### src/rtl/mem_arbiter.sv
// -----------------------------------------------------------------------------
// mem_arbiter
//
// Shares one single-ported, byte-wide unified instruction/data memory between
// the fetch stage and the memory stage of a Y86 pipeline. A fetch
// (IF_BYTES bytes), a data read or a data write (DM_BYTES bytes) is broken
// into one memory access per cycle. Multi-byte values are big-endian: the
// byte at the lowest address is the most significant one.
//
// Ports
//   clk        clock, all state updates on the rising edge
//   rst        asynchronous, active-low reset
//   if_req     fetch request, held high until if_done
//   if_addr    fetch base address
//   if_inst    fetched bytes, byte at if_addr in the top byte
//   if_done    one-cycle fetch completion pulse
//   dm_req     data request, held high until dm_done
//   dm_we      1 = write, 0 = read
//   dm_addr    data base address
//   dm_wdata   write data, top byte goes to dm_addr
//   dm_rdata   read data, byte at dm_addr in the top byte
//   dm_done    one-cycle data completion pulse
//   mem_en     memory access strobe
//   mem_we     memory write strobe (qualified by mem_en)
//   mem_addr   memory byte address
//   mem_wdata  memory write byte
//   mem_rdata  memory read byte, valid the cycle after a read strobe
//   busy       high whenever a transaction is in progress
// -----------------------------------------------------------------------------
module mem_arbiter #(
  parameter int IF_BYTES = 6,
  parameter int DM_BYTES = 4,
  parameter int ADDR_W   = 32
) (
  input  logic                  clk,
  input  logic                  rst,
  input  logic                  if_req,
  input  logic [ADDR_W-1:0]     if_addr,
  output logic [8*IF_BYTES-1:0] if_inst,
  output logic                  if_done,
  input  logic                  dm_req,
  input  logic                  dm_we,
  input  logic [ADDR_W-1:0]     dm_addr,
  input  logic [8*DM_BYTES-1:0] dm_wdata,
  output logic [8*DM_BYTES-1:0] dm_rdata,
  output logic                  dm_done,
  output logic                  mem_en,
  output logic                  mem_we,
  output logic [ADDR_W-1:0]     mem_addr,
  output logic [7:0]            mem_wdata,
  input  logic [7:0]            mem_rdata,
  output logic                  busy
);

  localparam int BUF_W = 8 * IF_BYTES;
  localparam int DW    = 8 * DM_BYTES;
  // Counter must reach IF_BYTES (the extra capture-only cycle of a fetch).
  localparam int CNT_W = $clog2(IF_BYTES + 1);

  localparam logic [CNT_W-1:0] CNT_ONE = CNT_W'(1);
  localparam logic [CNT_W-1:0] IF_LAST = CNT_W'(IF_BYTES);
  localparam logic [CNT_W-1:0] DM_LAST = CNT_W'(DM_BYTES);
  localparam logic [CNT_W-1:0] WR_LAST = CNT_W'(DM_BYTES - 1);

  typedef enum logic [2:0] {
    IDLE  = 3'd0,
    IF_RD = 3'd1,
    DM_RD = 3'd2,
    DM_WR = 3'd3,
    RESP  = 3'd4
  } state_e;

  typedef enum logic {
    GNT_FETCH = 1'b0,
    GNT_DATA  = 1'b1
  } grant_e;

  state_e              state_q,      state_d;
  grant_e              last_grant_q, last_grant_d;
  logic                we_q,         we_d;
  logic [ADDR_W-1:0]   base_q,       base_d;
  logic [DW-1:0]       wdata_q,      wdata_d;
  logic [CNT_W-1:0]    cnt_q,        cnt_d;
  logic [BUF_W-1:0]    rd_buf_q,     rd_buf_d;
  logic [BUF_W-1:0]    if_inst_q,    if_inst_d;
  logic [DW-1:0]       dm_rdata_q,   dm_rdata_d;
  logic                if_done_q,    if_done_d;
  logic                dm_done_q,    dm_done_d;
  logic                mem_en_q,     mem_en_d;
  logic                mem_we_q,     mem_we_d;
  logic [ADDR_W-1:0]   mem_addr_q,   mem_addr_d;
  logic [7:0]          mem_wdata_q,  mem_wdata_d;
  logic                busy_q,       busy_d;

  logic                grant_data_s;
  logic [CNT_W-1:0]    rd_last_s;
  logic [CNT_W-1:0]    cnt_inc_s;
  logic [ADDR_W-1:0]   addr_next_s;

  // Next-state, datapath and registered-output logic for the access FSM.
  always_comb begin
    state_d      = state_q;
    last_grant_d = last_grant_q;
    we_d         = we_q;
    base_d       = base_q;
    wdata_d      = wdata_q;
    cnt_d        = cnt_q;
    rd_buf_d     = rd_buf_q;
    if_inst_d    = if_inst_q;
    dm_rdata_d   = dm_rdata_q;
    if_done_d    = 1'b0;
    dm_done_d    = 1'b0;
    mem_en_d     = 1'b0;
    mem_we_d     = 1'b0;
    mem_addr_d   = '0;
    mem_wdata_d  = 8'h00;
    grant_data_s = 1'b0;
    rd_last_s    = IF_LAST;
    cnt_inc_s    = cnt_q + CNT_ONE;
    // Address of the byte issued in the next cycle; wraps modulo 2^ADDR_W.
    addr_next_s  = base_q + ADDR_W'(cnt_inc_s);

    case (state_q)
      IDLE: begin
        // On a tie the port that did not win last time gets the memory.
        if (if_req && dm_req) begin
          grant_data_s = (last_grant_q == GNT_FETCH);
        end else begin
          grant_data_s = dm_req;
        end

        if (if_req || dm_req) begin
          // Byte 0 is issued in the first cycle of the new state.
          cnt_d    = '0;
          rd_buf_d = '0;
          mem_en_d = 1'b1;
          if (grant_data_s) begin
            last_grant_d = GNT_DATA;
            we_d         = dm_we;
            base_d       = dm_addr;
            mem_addr_d   = dm_addr;
            // Only the bytes still to be written are kept, MSB-aligned.
            wdata_d      = {dm_wdata[DW-9:0], 8'h00};
            if (dm_we) begin
              state_d     = DM_WR;
              mem_we_d    = 1'b1;
              mem_wdata_d = dm_wdata[DW-1 -: 8];
            end else begin
              state_d     = DM_RD;
            end
          end else begin
            last_grant_d = GNT_FETCH;
            we_d         = 1'b0;
            base_d       = if_addr;
            mem_addr_d   = if_addr;
            state_d      = IF_RD;
          end
        end else begin
          state_d = IDLE;
        end
      end

      IF_RD, DM_RD: begin
        if (state_q == DM_RD) begin
          rd_last_s = DM_LAST;
        end else begin
          rd_last_s = IF_LAST;
        end

        // Read data lags the strobe by a cycle; shifting in from the bottom
        // leaves the first (lowest-address) byte most significant.
        if (cnt_q != '0) begin
          rd_buf_d = {rd_buf_q[BUF_W-9:0], mem_rdata};
        end else begin
          rd_buf_d = rd_buf_q;
        end

        if (cnt_q == rd_last_s) begin
          state_d = RESP;
        end else begin
          cnt_d = cnt_inc_s;
          if (cnt_inc_s != rd_last_s) begin
            mem_en_d   = 1'b1;
            mem_addr_d = addr_next_s;
          end else begin
            mem_en_d   = 1'b0;
          end
        end
      end

      DM_WR: begin
        if (cnt_q == WR_LAST) begin
          state_d = RESP;
        end else begin
          cnt_d       = cnt_inc_s;
          mem_en_d    = 1'b1;
          mem_we_d    = 1'b1;
          mem_addr_d  = addr_next_s;
          mem_wdata_d = wdata_q[DW-1 -: 8];
          wdata_d     = {wdata_q[DW-9:0], 8'h00};
        end
      end

      RESP: begin
        state_d = IDLE;
        // Results become visible together with the done pulse.
        if (last_grant_q == GNT_FETCH) begin
          if_done_d = 1'b1;
          if_inst_d = rd_buf_q;
        end else begin
          dm_done_d = 1'b1;
          if (!we_q) begin
            dm_rdata_d = rd_buf_q[DW-1:0];
          end else begin
            dm_rdata_d = dm_rdata_q;
          end
        end
      end

      default: begin
        state_d = IDLE;
      end
    endcase

    busy_d = (state_d != IDLE);
  end

  // State and output registers; reset aborts any transaction immediately.
  always_ff @(posedge clk or negedge rst) begin
    if (!rst) begin
      state_q      <= IDLE;
      last_grant_q <= GNT_FETCH;
      we_q         <= 1'b0;
      base_q       <= '0;
      wdata_q      <= '0;
      cnt_q        <= '0;
      rd_buf_q     <= '0;
      if_inst_q    <= '0;
      dm_rdata_q   <= '0;
      if_done_q    <= 1'b0;
      dm_done_q    <= 1'b0;
      mem_en_q     <= 1'b0;
      mem_we_q     <= 1'b0;
      mem_addr_q   <= '0;
      mem_wdata_q  <= 8'h00;
      busy_q       <= 1'b0;
    end else begin
      state_q      <= state_d;
      last_grant_q <= last_grant_d;
      we_q         <= we_d;
      base_q       <= base_d;
      wdata_q      <= wdata_d;
      cnt_q        <= cnt_d;
      rd_buf_q     <= rd_buf_d;
      if_inst_q    <= if_inst_d;
      dm_rdata_q   <= dm_rdata_d;
      if_done_q    <= if_done_d;
      dm_done_q    <= dm_done_d;
      mem_en_q     <= mem_en_d;
      mem_we_q     <= mem_we_d;
      mem_addr_q   <= mem_addr_d;
      mem_wdata_q  <= mem_wdata_d;
      busy_q       <= busy_d;
    end
  end

  assign if_inst   = if_inst_q;
  assign if_done   = if_done_q;
  assign dm_rdata  = dm_rdata_q;
  assign dm_done   = dm_done_q;
  assign mem_en    = mem_en_q;
  assign mem_we    = mem_we_q;
  assign mem_addr  = mem_addr_q;
  assign mem_wdata = mem_wdata_q;
  assign busy      = busy_q;

endmodule

### config.mk
export PLATFORM = ihp-sg13g2
export DESIGN_NAME = mem_arbiter
export DESIGN_NICKNAME = d
export VERILOG_FILES = /design/src/rtl/mem_arbiter.sv
export SDC_FILE = /design/constraint.sdc
export NUM_CORES = 1
export LEC_CHECK = 0
export ABC_CLOCK_PERIOD_IN_PS = 4000
export BUFFER_PORTS_ARGS = -buffer_cell sg13g2_buf_2
export CORE_MARGIN = 35
export CORE_UTILIZATION = 61
export CTS_BUF_LIST = sg13g2_buf_4 sg13g2_buf_8
export DETAILED_ROUTE_END_ITERATION = 10
export PLACE_DENSITY_LB_ADDON = 0.12
export SETUP_SLACK_MARGIN = 0.05
export SLEW_MARGIN = 20
export SYNTH_ARGS = -nofsm -noshare
export SYNTH_HDL_FRONTEND = slang
export SYNTH_SLANG_ARGS = --single-unit
### constraint.sdc
create_clock -name clk -period 4 [get_ports clk]
set_input_delay 0.8 -clock clk [delete_from_list [all_inputs] [get_ports clk]]
set_output_delay 0.8 -clock clk [all_outputs]
set_load 0.01 [all_outputs]
## Yosys cells after proc, flatten, opt, wreduce, memory -nomap -nowiden

Cells that the tools add are included.

| cells by class | value |
|---|---|
| add/subtract/negate cells | 2 |
| equality and inequality tests | 12 |
| multiplexer cells | 47 |
| bitwise logic cells | 2 |
| reduce and logical (&&, ||, !) cells | 15 |

Operator list:

| cell | count |
|---|---|
| $mux 32 | 8 |
| $mux 48 | 2 |
| $pmux 32 s3 | 1 |
| $pmux 48 s2 | 1 |
| $pmux 32 s2 | 1 |
| $add 32x3->32 | 1 |
| $mux 8 | 4 |
| $mux 3 | 8 |
| $pmux 3 s3 | 2 |
| $mux 1 | 16 |
| $pmux 8 s2 | 1 |
| $ne 2x2->1 const B | 5 |
| $eq 3x2->1 const B | 3 |
| $reduce_bool 3->1 | 3 |
| $reduce_and 4->1 | 2 |
| $reduce_and 3->1 | 2 |
| $reduce_and 2->1 | 2 |
| $reduce_bool 2->1 | 2 |
| $add 3x1->3 const B | 1 |
| $eq 3x1->1 const B | 1 |
| $eq 3x3->1 | 1 |
| $eq 3x3->1 const B | 1 |
| $logic_not 3->1 | 1 |
| $ne 3x3->1 | 1 |
| other kinds (7) | 8 |

| storage, ports and cells | value |
|---|---|
| flip-flop bits (word level) | 245 |
| output and inout bits | 125 |
| logic and storage cells | 94 |

## Logic depth before layout (Yosys ltp)

Gate-level depths: netlist of the first run.

| logic depth | value |
|---|---|
| depth after elaboration | 7 |
| mapped depth | 9 |
| depth with buffers taken out | 6 |

## Worst setup path before layout of the first run

No wires, ideal clock.

| timing path | value |
|---|---|
| path kind | input to register |
| start | input port if_req |
| end | register mem_addr_q[26] (netlist: mem_addr[26]) |
| library setup time | 0.128 ns |
| arrival time | 1.575 ns |
| data required time | 3.872 ns |
| setup slack | 2.297 ns |
| cell stages on the path | 7 |
| cell sequence | nand2_1 > and2_1 > buf_1 > buf_1 > mux2_1 > nand2_1 > nand3_1 |

| between the ends | value |
|---|---|
| longest elaborated chain between the ends | 6 |
| elaborated cells on any way between the ends | 7 |

Ends and longest elaborated chain:

| what | RTL line | text |
|---|---|---|
| start: declaration | 37 | `input logic if_req,` |
| $logic_and 1x1->1 | 126 | `if (if_req && dm_req) begin` |
| $mux 1 | 126 |  |
| $mux 1 | 123 | `case (state_q)` |
| $mux 32 | 137 | `if (grant_data_s) begin` |
| $mux 32 * | 132 | `if (if_req \|\| dm_req) begin` |
| $pmux 32 s3 * | 123 |  |
| named net mem_addr_d[26] | 91 | `logic [ADDR_W-1:0] mem_addr_q, mem_addr_d;` |
| end signal: assignment | 261 | `mem_addr_q <= mem_addr_d;` |
| end: declaration | 91 |  |

Mark *: on every way through the listed nets, which the timed path passes. The rest lies on a longest branch. The select of a mux whose other input is x is not followed.
A chain may end at the register's enable or synchronous reset.

## Worst setup path after layout of the first run

| timing path | value |
|---|---|
| start | input port dm_req |
| end | register mem_addr_q[18] (netlist: mem_addr[18]) |

| between the ends | value |
|---|---|
| longest elaborated chain between the ends | 6 |
| elaborated cells on any way between the ends | 7 |

Ends and longest elaborated chain:

| what | RTL line | text |
|---|---|---|
| start: declaration | 41 | `input logic dm_req,` |
| $logic_and 1x1->1 | 126 |  |
| $mux 1 | 126 |  |
| $mux 1 | 123 |  |
| $mux 32 | 137 |  |
| $mux 32 * | 132 |  |
| $pmux 32 s3 * | 123 |  |
| named net mem_addr_d[18] | 91 |  |

Marked as above.

==> results of run 1 <==
==> cell usage after synthesis, drive strengths merged <==
cell type	instances
dfrbpq	237
mux2	147
nand2	142
o21ai	115
buf	78
inv	52
xnor2	23
a22oi	21
nand3	20
nor4	20
and4	14
nor2	13
or4	11
and2	8
nor2b	8
nand4	7
nand2b	6
nand3b	6
and3	5
nor3	5
a21o	4
a21oi	2
a221oi	2
or2	2
or3	2
xor2	2
==> through the flow <==
stage,cell area [µm²],hold WS (ns),power (W)
floorplan,19500,0.262,0.00631
global placement,21700,0.280,0.00701
detailed placement,21700,0.285,0.00708
CTS,22700,0.294,0.00841
global route,22700,0.303,0.00879
finish,22700,0.291,0.00836
==> layer usage <==
metal / track usage / vias up
Metal1: - / 4089
Metal2: 0.203 / 3443
Metal3: 0.132 / 86
Metal4: 0 / 0
Metal5: 0 / -
==> cell usage in the layout (no fill, tap or decap), drive strengths merged <==
cell,Yosys,final
buf,78,393
dfrbpq,237,237
mux2,147,147
nand2,142,142
o21ai,115,115
inv,52,52
xnor2,23,23
a22oi,21,21
nand3,20,20
nor4,20,20
and4,14,14
nor2,13,13
or4,11,11
nor2b,8,8
and2,8,8
nand4,7,7
nand3b,6,6
nand2b,6,6
nor3,5,5
and3,5,5
a21o,4,4
or3,2,2
a21oi,2,2
a221oi,2,2
xor2,2,2
or2,2,2
==> critical path, stage by stage <==
cell,delay [ns]
buf_2,0.07
nor2_1,0.08
nor2b_1,0.21
buf_1,0.21
buf_1,0.18
buf_1,0.17
buf_1,0.19
nand2_1,0.11
o21ai_1,0.05
==> worst paths after layout <==
check	depth (start not counted)	slack, ns	start	endpoint
worst min-delay path	2	0.29	rd_buf_q[40]$_DFFE_PN0P_	rd_buf_q[40]$_DFFE_PN0P_
worst min register to register	2	0.29	rd_buf_q[40]$_DFFE_PN0P_	rd_buf_q[40]$_DFFE_PN0P_
worst max register to register	8	2.15	cnt_q[2]$_DFFE_PN0P_	mem_addr[4]$_DFF_PN0_
worst max-delay path	9	2.09	dm_req	mem_addr[18]$_DFF_PN0_
min in group asynchronous	1	0.75	rst	wdata_q[12]$_DFFE_PN0P_
max in group asynchronous	5	2.21	rst	dm_rdata[10]$_DFFE_PN0P_
==> sequential cells by signal (all words and copies together), names as in the netlist, 3 cells and up <==
| signal | flops |
|---|---|
| base_q | 32 |
| cnt_q | 3 |
| dm_rdata | 32 |
| if_inst | 48 |
| mem_addr | 32 |
| mem_wdata | 8 |
| rd_buf_q | 48 |
| state_q | 3 |
| wdata_q | 24 |
==> area by class of cell <==
| class | instances | area [µm²] |
|---|---|---|
| inverter | 52 | 283 |
| timing repair buffer | 351 | 2970 |
| clock buffer | 42 | 991 |
| fill | 1308 | 8390 |
| multi-input combinational | 585 | 6810 |
| sequential | 237 | 11600 |
==> report_power, final <==
| group | internal, W | switching [W] |
|---|---|---|
| Combinational | 0.000988 | 0.00124 |
| Clock | 0.000773 | 0.000569 |
| Sequential | 0.00441 | 0.000379 |
==> logic make-up (layout without fill, tap and decap cells) <==
logic type | count (synthesis) | after routing | synth area share
AOI/OAI and AO/OA | 144 | 144 | 0.0702
xor gates and xnor gates | 25 | 25 | 0.0186
buffers and inverters | 130 | 445 | 0.0554
DFF | 237 | 237 | 0.596
muxes | 147 | 147 | 0.137
and+or+nand+nor | 269 | 269 | 0.123
==> summary.md, run 1 <==
| Metric | Value |
|---|---|
| Core Util, Final | 0.730 |
| Die Area | 0.0619 mm² |
| Max Slew Vio Count | 0 |
| Skew-Pair Late Insertion Delay | 0.27 ns |
| Via density | 6.01 |
| Hold buffers post-CTS | 0 |
| Syn avg cell area | ~20 µm² |
| Port bufs | 233 |
| Total number of vias | approximately 7600 |
| Starting density of the core | 0.628 |
| CTS Root Buffer Type | buf_8 |
| Ports | approximately 230 |
| Synth area leaders | dfrbpq_1 60%, mux2_1 14%, o21ai_1 5.4% |
| H-tree Lvls | 3 |
| Setup violators final | 0 |
| Post-synthesis cell count | 952 |
| Setup Skew | 0.00519 ns |
| Tapcells | 0 |
| Worst-path clk slew | 0.03 ns |
| Setup Crit Path Kind | in2reg |
| ANT nets after route | 0 |
| Initial DRC count | 378 |
| CP startpoint kind | input port |
| Layout Cells excl Fill | 1267 |
| Critical path data arrival time | between 2 and 2.5 ns |
| Leakage | 683 nW |
| Placed Cells | 1225 |
| # clock sinks | between 200 and 250 |
| Die Y-Extent | 249 µm |
| Critical Path Fanout Max | 8 |
| Fin Setup TNS | 0 ns |
| Share of layout cells above drive strength 1 | 0.219 |
| Post-synth top area share | 0.596 |
| Top layer in use | Metal4 |
| Number of cells upsized or downsized after cts | 0 |
| Hold Violations, Final | 0 |
| Area leader, netlist | dfrbpq_1 |
| First-pass DRT Iterations | 4 |
| Routed wl Metal4 | 466 µm |
| DR DRC count | 0 |
| Peak VDD IR | 0.0257 V |
| Cell Rows | 46 |
| Slew HR | 0.806 |
| Fin crit share | 0.478 |
| CTS tree | built |
| Routed len/inst | 31.3 µm |
| Distinct cells, synth | 31 |
| PwrDens | 369 mW/mm² |
| Slew @ Worst Pin | between 0.4 and 0.5 ns |
| Setup ws final | 2.09 ns |
| RSZ-0062 raised after global routing | no |
| DRT Wirelength | 39700 µm |
| Post-synthesis sequential area ratio | 0.596 |
| Metal2 WL | 21400 µm |
| Setup Fix Bufs, Post-CTS | 0 |
| Crit end category | flip-flop |
| Largest net degree at the start of global routing | 9 |
| Detail Placement HPWL | 32200 µm |
| Fin nets | roughly 1400 |
| Critical path required time | between 4 and 5 ns |
| Initial antenna violation count | 0 |
| # diodes | 0 |
| First-pass GRT wire length | 58300 µm |
| Longest Clk Path Bufs | 3 |
| Mapped Area | 0.0195 mm² |
| Syn. warnings | 1 |
| FMAX | 523 MHz |
| Num CTS Buffers | 39 |
| Outcome | complete, no violations |
| Max-cap violations | 0 |
| Setup slack at placement | 1.81 ns |
| HP Class | reg2reg |
| Total track usage | 0.0822 |
| Die width | 249 µm |
| Synth Net Count | approximately 1100 |
| #FFs+latches synth | 237 |
| Fin crit period | 1.91 ns |
| GPL Wtd Cong | 0.542 |
| Syn-to-layout area delta | 16.2% |
| Gr ovfl total | 0 |
| Core ar. | 0.0310 mm² |
| Vias in the first global route | 8063 |
| Max-fanout violation count | 0 |
| Metal3 routed WL | around 18000 µm |
Note: power is estimated with default switching activity, not from simulation.
==> run 2, diff against run 1 <==
- ABC_AREA: default -> 1
- ABC_CLOCK_PERIOD_IN_PS: 4000 -> 1900
- CORE_UTILIZATION: 61 -> 56
- clock period: 4 -> 1.9 ns (I/O delays scaled with it)
==> run 2 against run 1 <==
  * The run now ends with setup timing unresolved
  * Count of clock-buffer cells in the layout is the same
  * Clock skew grew 0.0085 ns
  * Non-clock buffer count rose by 103
  * Clock power increased by 110%
  * Sequential power increased by 100%
  * Die area increased by 2.9%
  * Global-route usage up 0.37 points
  * Final cell count up 20%
  * Critical endpoint is now mem_addr[1]$_DFF_PN0_
==> summary.md, run 2 <==
| Metric | Value |
|---|---|
| Syn. warnings | 1 (unchanged) |
| Starting density of the core | 0.576 (-0.0520) |
| Commonest cells in the netlist | 237 x dfrbpq_1, 201 x o21ai_1, 181 x nand2_1 |
| # clock sinks | 237 (unchanged) |
| Initial antenna violation count | 0 (unchanged) |
| Setup Crit Path Kind | reg2reg |
| Cell Rows | 47 (+2.2%) |
| Most frequent cells in the layout | 252 x buf_2, 235 x dfrbpq_1, 201 x o21ai_1 |
| CP startpoint kind | flip-flop |
| PwrDens | 768 mW/mm² (+110%) |
| Most used flip-flop cell after synthesis | dfrbpq_1 |
| Failing checks | setup timing |
| Post-synthesis sequential area ratio | 0.624 (+0.0282) |
| Critical path required time | 2.03 ns (-2.11 ns) |
| Post-synth top area share | 0.624 (+0.0282) |
| Slew HR | 0.890 (+0.0841) |
| Core ar. | 0.0323 mm² (+4.1%) |
| Skew-Pair Late Insertion Delay | 0.27 ns (about the same) |
| Leakage | 717 nW (+5.0%) |
| Ports | 234 (unchanged) |
| Fin Setup TNS | -4.22 ns (-4.22 ns) |
| Setup violators final | 17 (+17) |
| Detail Placement HPWL | 34000 µm (+5.6%) |
| Critical Path Fanout Max | 4 (-4) |
| Commonest non-fill, non-tap cell in the layout | buf_2 |
| Post-synthesis compound-gate area fraction | 0.116 (+0.0462) |
| Crit end category | flip-flop |
| Fin crit period | 2.26 ns |
| Gr ovfl total | 0 (unchanged) |
| Share of layout cells above drive strength 1 | 0.220 (+0.000321) |
| Mapped Area | 0.0186 mm² (-4.5%) |
| Slew @ Worst Pin | 0.276 ns (-0.211 ns) |
| GPL Wtd Cong | 0.553 (+2.0%) |
| Hold Violations, Final | 0 (unchanged) |
| Simple-Gate Fraction of Synth Area | 0.186 (+0.0629) |
| Via density | 5.71 (-5.0%) |
| Clock share of power | 0.160 (about the same) |
| Tapcells | 0 (unchanged) |
| FMAX | 443 MHz |
| Net Sw Frac | 0.272 (+0.0101) |
| Syn avg cell area | 17.1 µm² (-17%) |
| #FFs+latches synth | 237 (unchanged) |
| Setup slack at placement | -0.290 ns (-2.10 ns) |
| Die Y-Extent | 252 µm (+1.4%) |
| Die width | 252 µm (+1.4%) |
| First-pass GRT wire length | 64000 µm (+9.8%) |
| Sw power | 0.00479 W (+120%) |
| Worst-path clk slew | 0.03 ns (about the same) |
| Fillers | 1568 (+20%) |
| RSZ-0062 raised after global routing | yes |
| Num CTS Buffers | 39 (unchanged) |
| XOR/XNOR Fraction of Synth Area | 0.00468 (-0.0139) |
| Multiplexer area fraction after synthesis | 0 (-0.137) |
| Outcome | finished with violations |
| Syn-to-layout area delta | 23.3% |
| Max Slew Vio Count | 0 (unchanged) |
| Area leader, netlist | dfrbpq_1 |
| ANT nets after route | 0 (unchanged) |
| CTS tree | built |
| Port bufs | 233 (unchanged) |
| Die Area | 0.0637 mm² (+2.9%) |
| Max-fanout violation count | 0 (unchanged) |
| Critical path data arrival time | 2.39 ns (+0.33 ns) |
| Most frequent cell after synthesis | dfrbpq_1 |
| Sequential share of power | 0.553 (-0.020) |
| Synth Net Count | 1200 (+13%) |
| Core Util, Final | 0.710 (-0.0199) |
| Hold buffers post-CTS | 0 (unchanged) |
| DRT Wirelength | 42500 µm (+6.9%) |
| Max-cap violations | 0 (unchanged) |
| Fin nets | 1628 (+18%) |
| Largest net degree at the start of global routing | 9 (unchanged) |
| Post-synthesis cell count | 1091 (+15%) |
| Total track usage | 0.0859 (+0.00367) |
| Synth area leaders | dfrbpq_1 62%, o21ai_1 9.8%, nand2_1 7.1% |
| P_int | 0.0128 W (+110%) |
| CTS Root Buffer Type | buf_8 |
| Worst hold margin | 0.281 ns (-0.00943 ns) |
| Gate power share | 0.286 (+0.019) |
| Largest family of logic cells by synthesized area | simple AND/OR/NAND/NOR gates |
| Longest Clk Path Bufs | 3 (unchanged) |
| Setup ws final | -0.358 ns (-2.44 ns) |
| # diodes | 0 (unchanged) |
| Vias in the first global route | 8967 (+11%) |
| DR DRC count | 0 (unchanged) |
| Initial DRC count | 467 (+24%) |
| HP Class | in2reg |
| Routed len/inst | 27.9 µm (-11%) |
| H-tree Lvls | 3 (unchanged) |
| Fin crit share | 1.19 |
| Distinct cells, synth | 25 (-19%) |
| Total number of vias | 8682 (+14%) |
| Setup Skew | 0.0137 ns (+0.00854 ns) |
| Peak VDD IR | 0.0130 V (-49%) |
| First-pass DRT Iterations | 4 (unchanged) |
## run 2: changes by cell type in the layout (fill, tap and decap cells not counted), moves of 21 or more
| cell | before | now |
|---|---|---|
| nand2b_1 | 6 | 66 |
| a22oi_1 | 21 | 0 |
| nand2_1 | 142 | 170 |
| nand3_1 | 20 | 116 |
| buf_1 | 117 | 195 |
| inv_1 | 52 | 127 |
| o21ai_1 | 115 | 201 |
| mux2_1 | 147 | 0 |
## run 2: final timing paths
path	start	endpoint	slack, ns	cells past startpoint
setup / recovery	cnt_q[0]$_DFFE_PN0P_	mem_addr[1]$_DFF_PN0_	-0.36	25
hold / removal	dm_wdata[0]	wdata_q[8]$_DFFE_PN0P_	0.28	3
setup reg to reg	cnt_q[0]$_DFFE_PN0P_	mem_addr[1]$_DFF_PN0_	-0.36	25
hold reg to reg	dm_rdata[21]$_DFFE_PN0P_	dm_rdata[21]$_DFFE_PN0P_	0.29	2
max in group asynchronous	rst	if_inst[42]$_DFFE_PN0P_	0.89	4
min in group asynchronous	rst	wdata_q[13]$_DFFE_PN0P_	0.49	2
## run 2: metrics by stage
stage | instance area [µm²] | instances | power, W
floorplan | 18600 | 1091 | 0.0125
global placement | 21600 | 1433 | 0.0143
detailed placement | 21600 | 1433 | 0.0145
CTS | 22900 | 1522 | 0.0176
global route | 22900 | 1520 | 0.0185
finish | 22900 | 1520 | 0.0176
## run 2: final cells by class
class                      instances  area [µm²]  area share
sequential                       237       11600       0.506
multi-input combinational        655        5780       0.252
timing repair buffer             454        3840       0.167
clock buffer                      42         991      0.0432
inverter                         132         728      0.0317
## run 2: cells by family (layout without fill, tap and decap cells)
group	after synthesis	count (layout)
simple gates	417	417
buf+inv	199	628
flops	237	237
xor+xnor	6	6
compound gates	232	232
## run 2: layer usage
| layer | wire, µm | global-route usage |
|---|---|---|
| Metal2 | 23300 | 0.218 |
| Metal4 | 1040 | 0.000793 |
| Metal5 | 13 | 0 |
| Metal3 | 18100 | 0.134 |
## run 2: what timing repair did
| item | CTS | global route |
|---|---|---|
| setup buffers | 47 | 12 |
| setup endpoints to repair | 17 | 21 |
| pin swaps | 7 | 10 |
| gates resized for setup | 11 | 16 |
## run 2: power groups by stage
stage,clock [W],combinational (W),sequential (W)
5_1_grt,0.00303,0.00564,0.00987
3_5_place_dp,0,0.00465,0.00982
4_1_cts,0.00286,0.00501,0.00976
3_3_place_gp,0,0.00456,0.00979
2_1_floorplan,0,0.00267,0.00984
6_report,0.00282,0.00505,0.00975
## run 2: worst max-delay path: stages (launching register included)
cell	delay, ns
dfrbpq_2	0.20
xnor2_1	0.17
nand2_2	0.09
buf_1	0.08
buf_1	0.06
buf_1	0.07
buf_1	0.08
buf_1	0.07
buf_1	0.06
buf_1	0.06
buf_1	0.06
buf_1	0.07
buf_1	0.07
buf_1	0.07
buf_1	0.07
buf_1	0.06
buf_1	0.06
buf_1	0.06
buf_1	0.07
buf_1	0.07
buf_1	0.07
buf_1	0.07
buf_1	0.07
nor2b_2	0.08
xnor2_1	0.11
o21ai_1	0.12
==> run 3, diff against run 2 <==
- CELL_PAD_IN_SITES_DETAIL_PLACEMENT: default -> 1
- CELL_PAD_IN_SITES_GLOBAL_PLACEMENT: default -> 1
- CORE_UTILIZATION: 56 -> 44
==> run 3 against run 2 <==
  * The run still ends with setup timing unresolved
  * Combinational power is 3% higher
  * Worst hold slack got worse by 0.0059 ns
  * Count of clock-buffer cells in the layout did not move
  * Final cell count stayed put
  * Utilization down 15 points
  * Largest power group unchanged
==> summary.md, run 3 (synthesis results as in run 2) <==
| Metric | Value |
|---|---|
| Setup Skew | 0.00697 ns (-0.00676 ns) |
| PwrDens | 774 mW/mm² (+0.80%) |
| Syn-to-layout area delta | 23.7% |
| Core ar. | 0.0412 mm² (+27%) |
| FMAX | 434 MHz (-2.0%) |
| CTS Root Buffer Type | buf_8 |
| First-pass DRT Iterations | 4 (unchanged) |
| Setup ws final | -0.403 ns (-0.0450 ns) |
| Slew @ Worst Pin | 0.346 ns (+0.0700 ns) |
| Num CTS Buffers | 39 (unchanged) |
| Longest Clk Path Bufs | 3 (unchanged) |
| Fillers | 2771 (+77%) |
| Failing checks | setup timing |
| GRT Max-Usage Layer | Metal2 |
| ANT nets after route | 0 (unchanged) |
| RSZ-0062 raised after global routing | yes |
| HP Class | in2reg |
| Placed Cells | 1435 (+0.14%) |
| Detail Placement HPWL | 37300 µm (+9.9%) |
| Total number of vias | 8737 (+0.63%) |
| H-tree Lvls | 3 (unchanged) |
| Max-cap violations | 0 (unchanged) |
| Critical path data arrival time | 2.45 ns (+0.06 ns) |
| First-pass GRT wire length | 69100 µm (+7.9%) |
| Metal4 Usage GRT | 0.000443 (-0.000350) |
| Initial DRC count | 361 (-23%) |
| Critical Path Fanout Max | 3 (-1) |
| Leakage | 1120 nW (+56%) |
| Slew HR | 0.862 (-0.0279) |
| Max Slew Vio Count | 0 (unchanged) |
| Setup slack at placement | -0.310 ns (-0.0202 ns) |
| Routed len/inst | 30.7 µm (+9.8%) |
| Outcome | finished with violations |
| GPL Wtd Cong | 0.541 (-2.2%) |
| Slowest cell on the critical path | dfrbpq_2 |
| Peak VDD IR | 0.0104 V (-20%) |
| DR DRC count | 0 (unchanged) |
| Layout Cells excl Fill | 1520 (unchanged) |
| Share of layout cells above drive strength 1 | 0.228 (+0.00789) |
| Port bufs | 233 (unchanged) |
| # diodes | 0 (unchanged) |
| Cell Rows | 53 (+13%) |
| Worst-path clk slew | 0.03 ns (about the same) |
| DRT Wirelength | 46600 µm (+9.8%) |
| CTS tree | built |
| Setup violators final | 17 (unchanged) |
| Initial antenna violation count | 0 (unchanged) |
| Hold buffers post-CTS | 0 (unchanged) |
| Vias in the first global route | 9267 (+3.3%) |
| Max-fanout violation count | 0 (unchanged) |
| Fin nets | 1628 (unchanged) |
| Power, Total | 0.0178 W (+1.1%) |
| Via density | 5.75 (+0.63%) |
| Most frequent cells in the layout | 261 x buf_2, 235 x dfrbpq_1, 201 x o21ai_1 |
| Metal3 Track Usage GR | 0.126 (-0.00791) |
| Die Area | 0.0760 mm² (+19%) |
| Gr ovfl total | 0 (unchanged) |
| GR Util Metal2 | 0.193 (-0.0243) |
| Crit end category | flip-flop |
| Critical path required time | 2.05 ns (+0.02 ns) |
| Largest net degree at the start of global routing | 9 (unchanged) |
| Tapcells | 0 (unchanged) |
| Skew-Pair Late Insertion Delay | 0.27 ns (about the same) |
| Total track usage | 0.0782 (-0.00763) |
| CP startpoint kind | flip-flop |
| Die width | 276 µm (+9.3%) |
| Critical path's most frequent cell | buf_1 |
| Ports | 234 (unchanged) |
| Worst hold margin | 0.276 ns (-0.00591 ns) |
| Commonest non-fill, non-tap cell in the layout | buf_2 |
| Hold Violations, Final | 0 (unchanged) |
| CP Buf/Inv Count | 23 (+15%) |
| Setup Crit Path Kind | reg2reg |
| Die Y-Extent | 276 µm (+9.3%) |
| Fin crit period | 2.30 ns (+0.0450 ns) |
| Starting density of the core | 0.452 (-0.124) |
| Delay-heaviest family, CP | buffers and inverters |
| # clock sinks | 237 (unchanged) |
| CP peak stage delay | 0.20 ns (about the same) |
| Fin crit share | 1.21 (+0.0237) |
run 3: tightest hold or removal path: cells and delay by family:
kind | cells | cell delay, ns
AND/OR/NAND/NOR | 1 | 0.04
AO/OA/AOI/OAI | 1 | 0.04
buffers and inverters | 1 | 0.06
run 3: worst paths after layout:
kind                                                 end  slack [ns]                    start  depth (start not counted)
worst max register to register      cnt_q[1]$_DFFE_PN0P_       -0.40     cnt_q[0]$_DFFE_PN0P_                         25
min in group asynchronous       rd_buf_q[36]$_DFFE_PN0P_        0.38                      rst                          1
worst min-delay path             rd_buf_q[0]$_DFFE_PN0P_        0.28             mem_rdata[0]                          3
max in group asynchronous       rd_buf_q[37]$_DFFE_PN0P_        0.90                      rst                          4
worst min register to register   wdata_q[27]$_DFFE_PN0P_        0.29  wdata_q[27]$_DFFE_PN0P_                          2
worst max-delay path                cnt_q[1]$_DFFE_PN0P_       -0.40     cnt_q[0]$_DFFE_PN0P_                         25
run 3: report_power, final:
group	total, W	switching, W	internal [W]
Clock	0.00286	0.00123	0.00163
Sequential	0.00977	0.000520	0.00925
Combinational	0.00519	0.00320	0.00199
Total	0.0178	0.00495	0.0129
run 3: cell type report:
class / count / area [µm²] / share of cell area
Clock buffer: 42 / 991 / 0.0430
Inverter: 132 / 726 / 0.0315
Multi-Input combinational cell: 655 / 5780 / 0.251
Sequential cell: 237 / 11600 / 0.504
Timing Repair Buffer: 454 / 3920 / 0.170
run 3: timing repair:
action                                  4_1_cts  5_1_grt
pin swaps                                     5        5
endpoints found under the setup margin       16       19
setup buffers                                33       14
gates resized for setup                      15       19
cloned                                        0        0
run 3: metrics by stage:
step           area [µm²]  setup TNS [ns]   util
6_report            23000           -4.04  0.559
2_1_floorplan       18600           -2.80      -
3_3_place_gp        21600           -1.43  0.525
3_5_place_dp        21600           -3.04  0.525
4_1_cts             22900           -1.72  0.556
5_1_grt             23000           -7.96  0.559
run 3: metal layers:
metal | wire length (µm) | up-vias
Metal3 | 20600 | 70
Metal2 | 25500 | 4057
Metal4 | 567 | 2
Metal5 | 7 | -
Metal1 | - | 4608
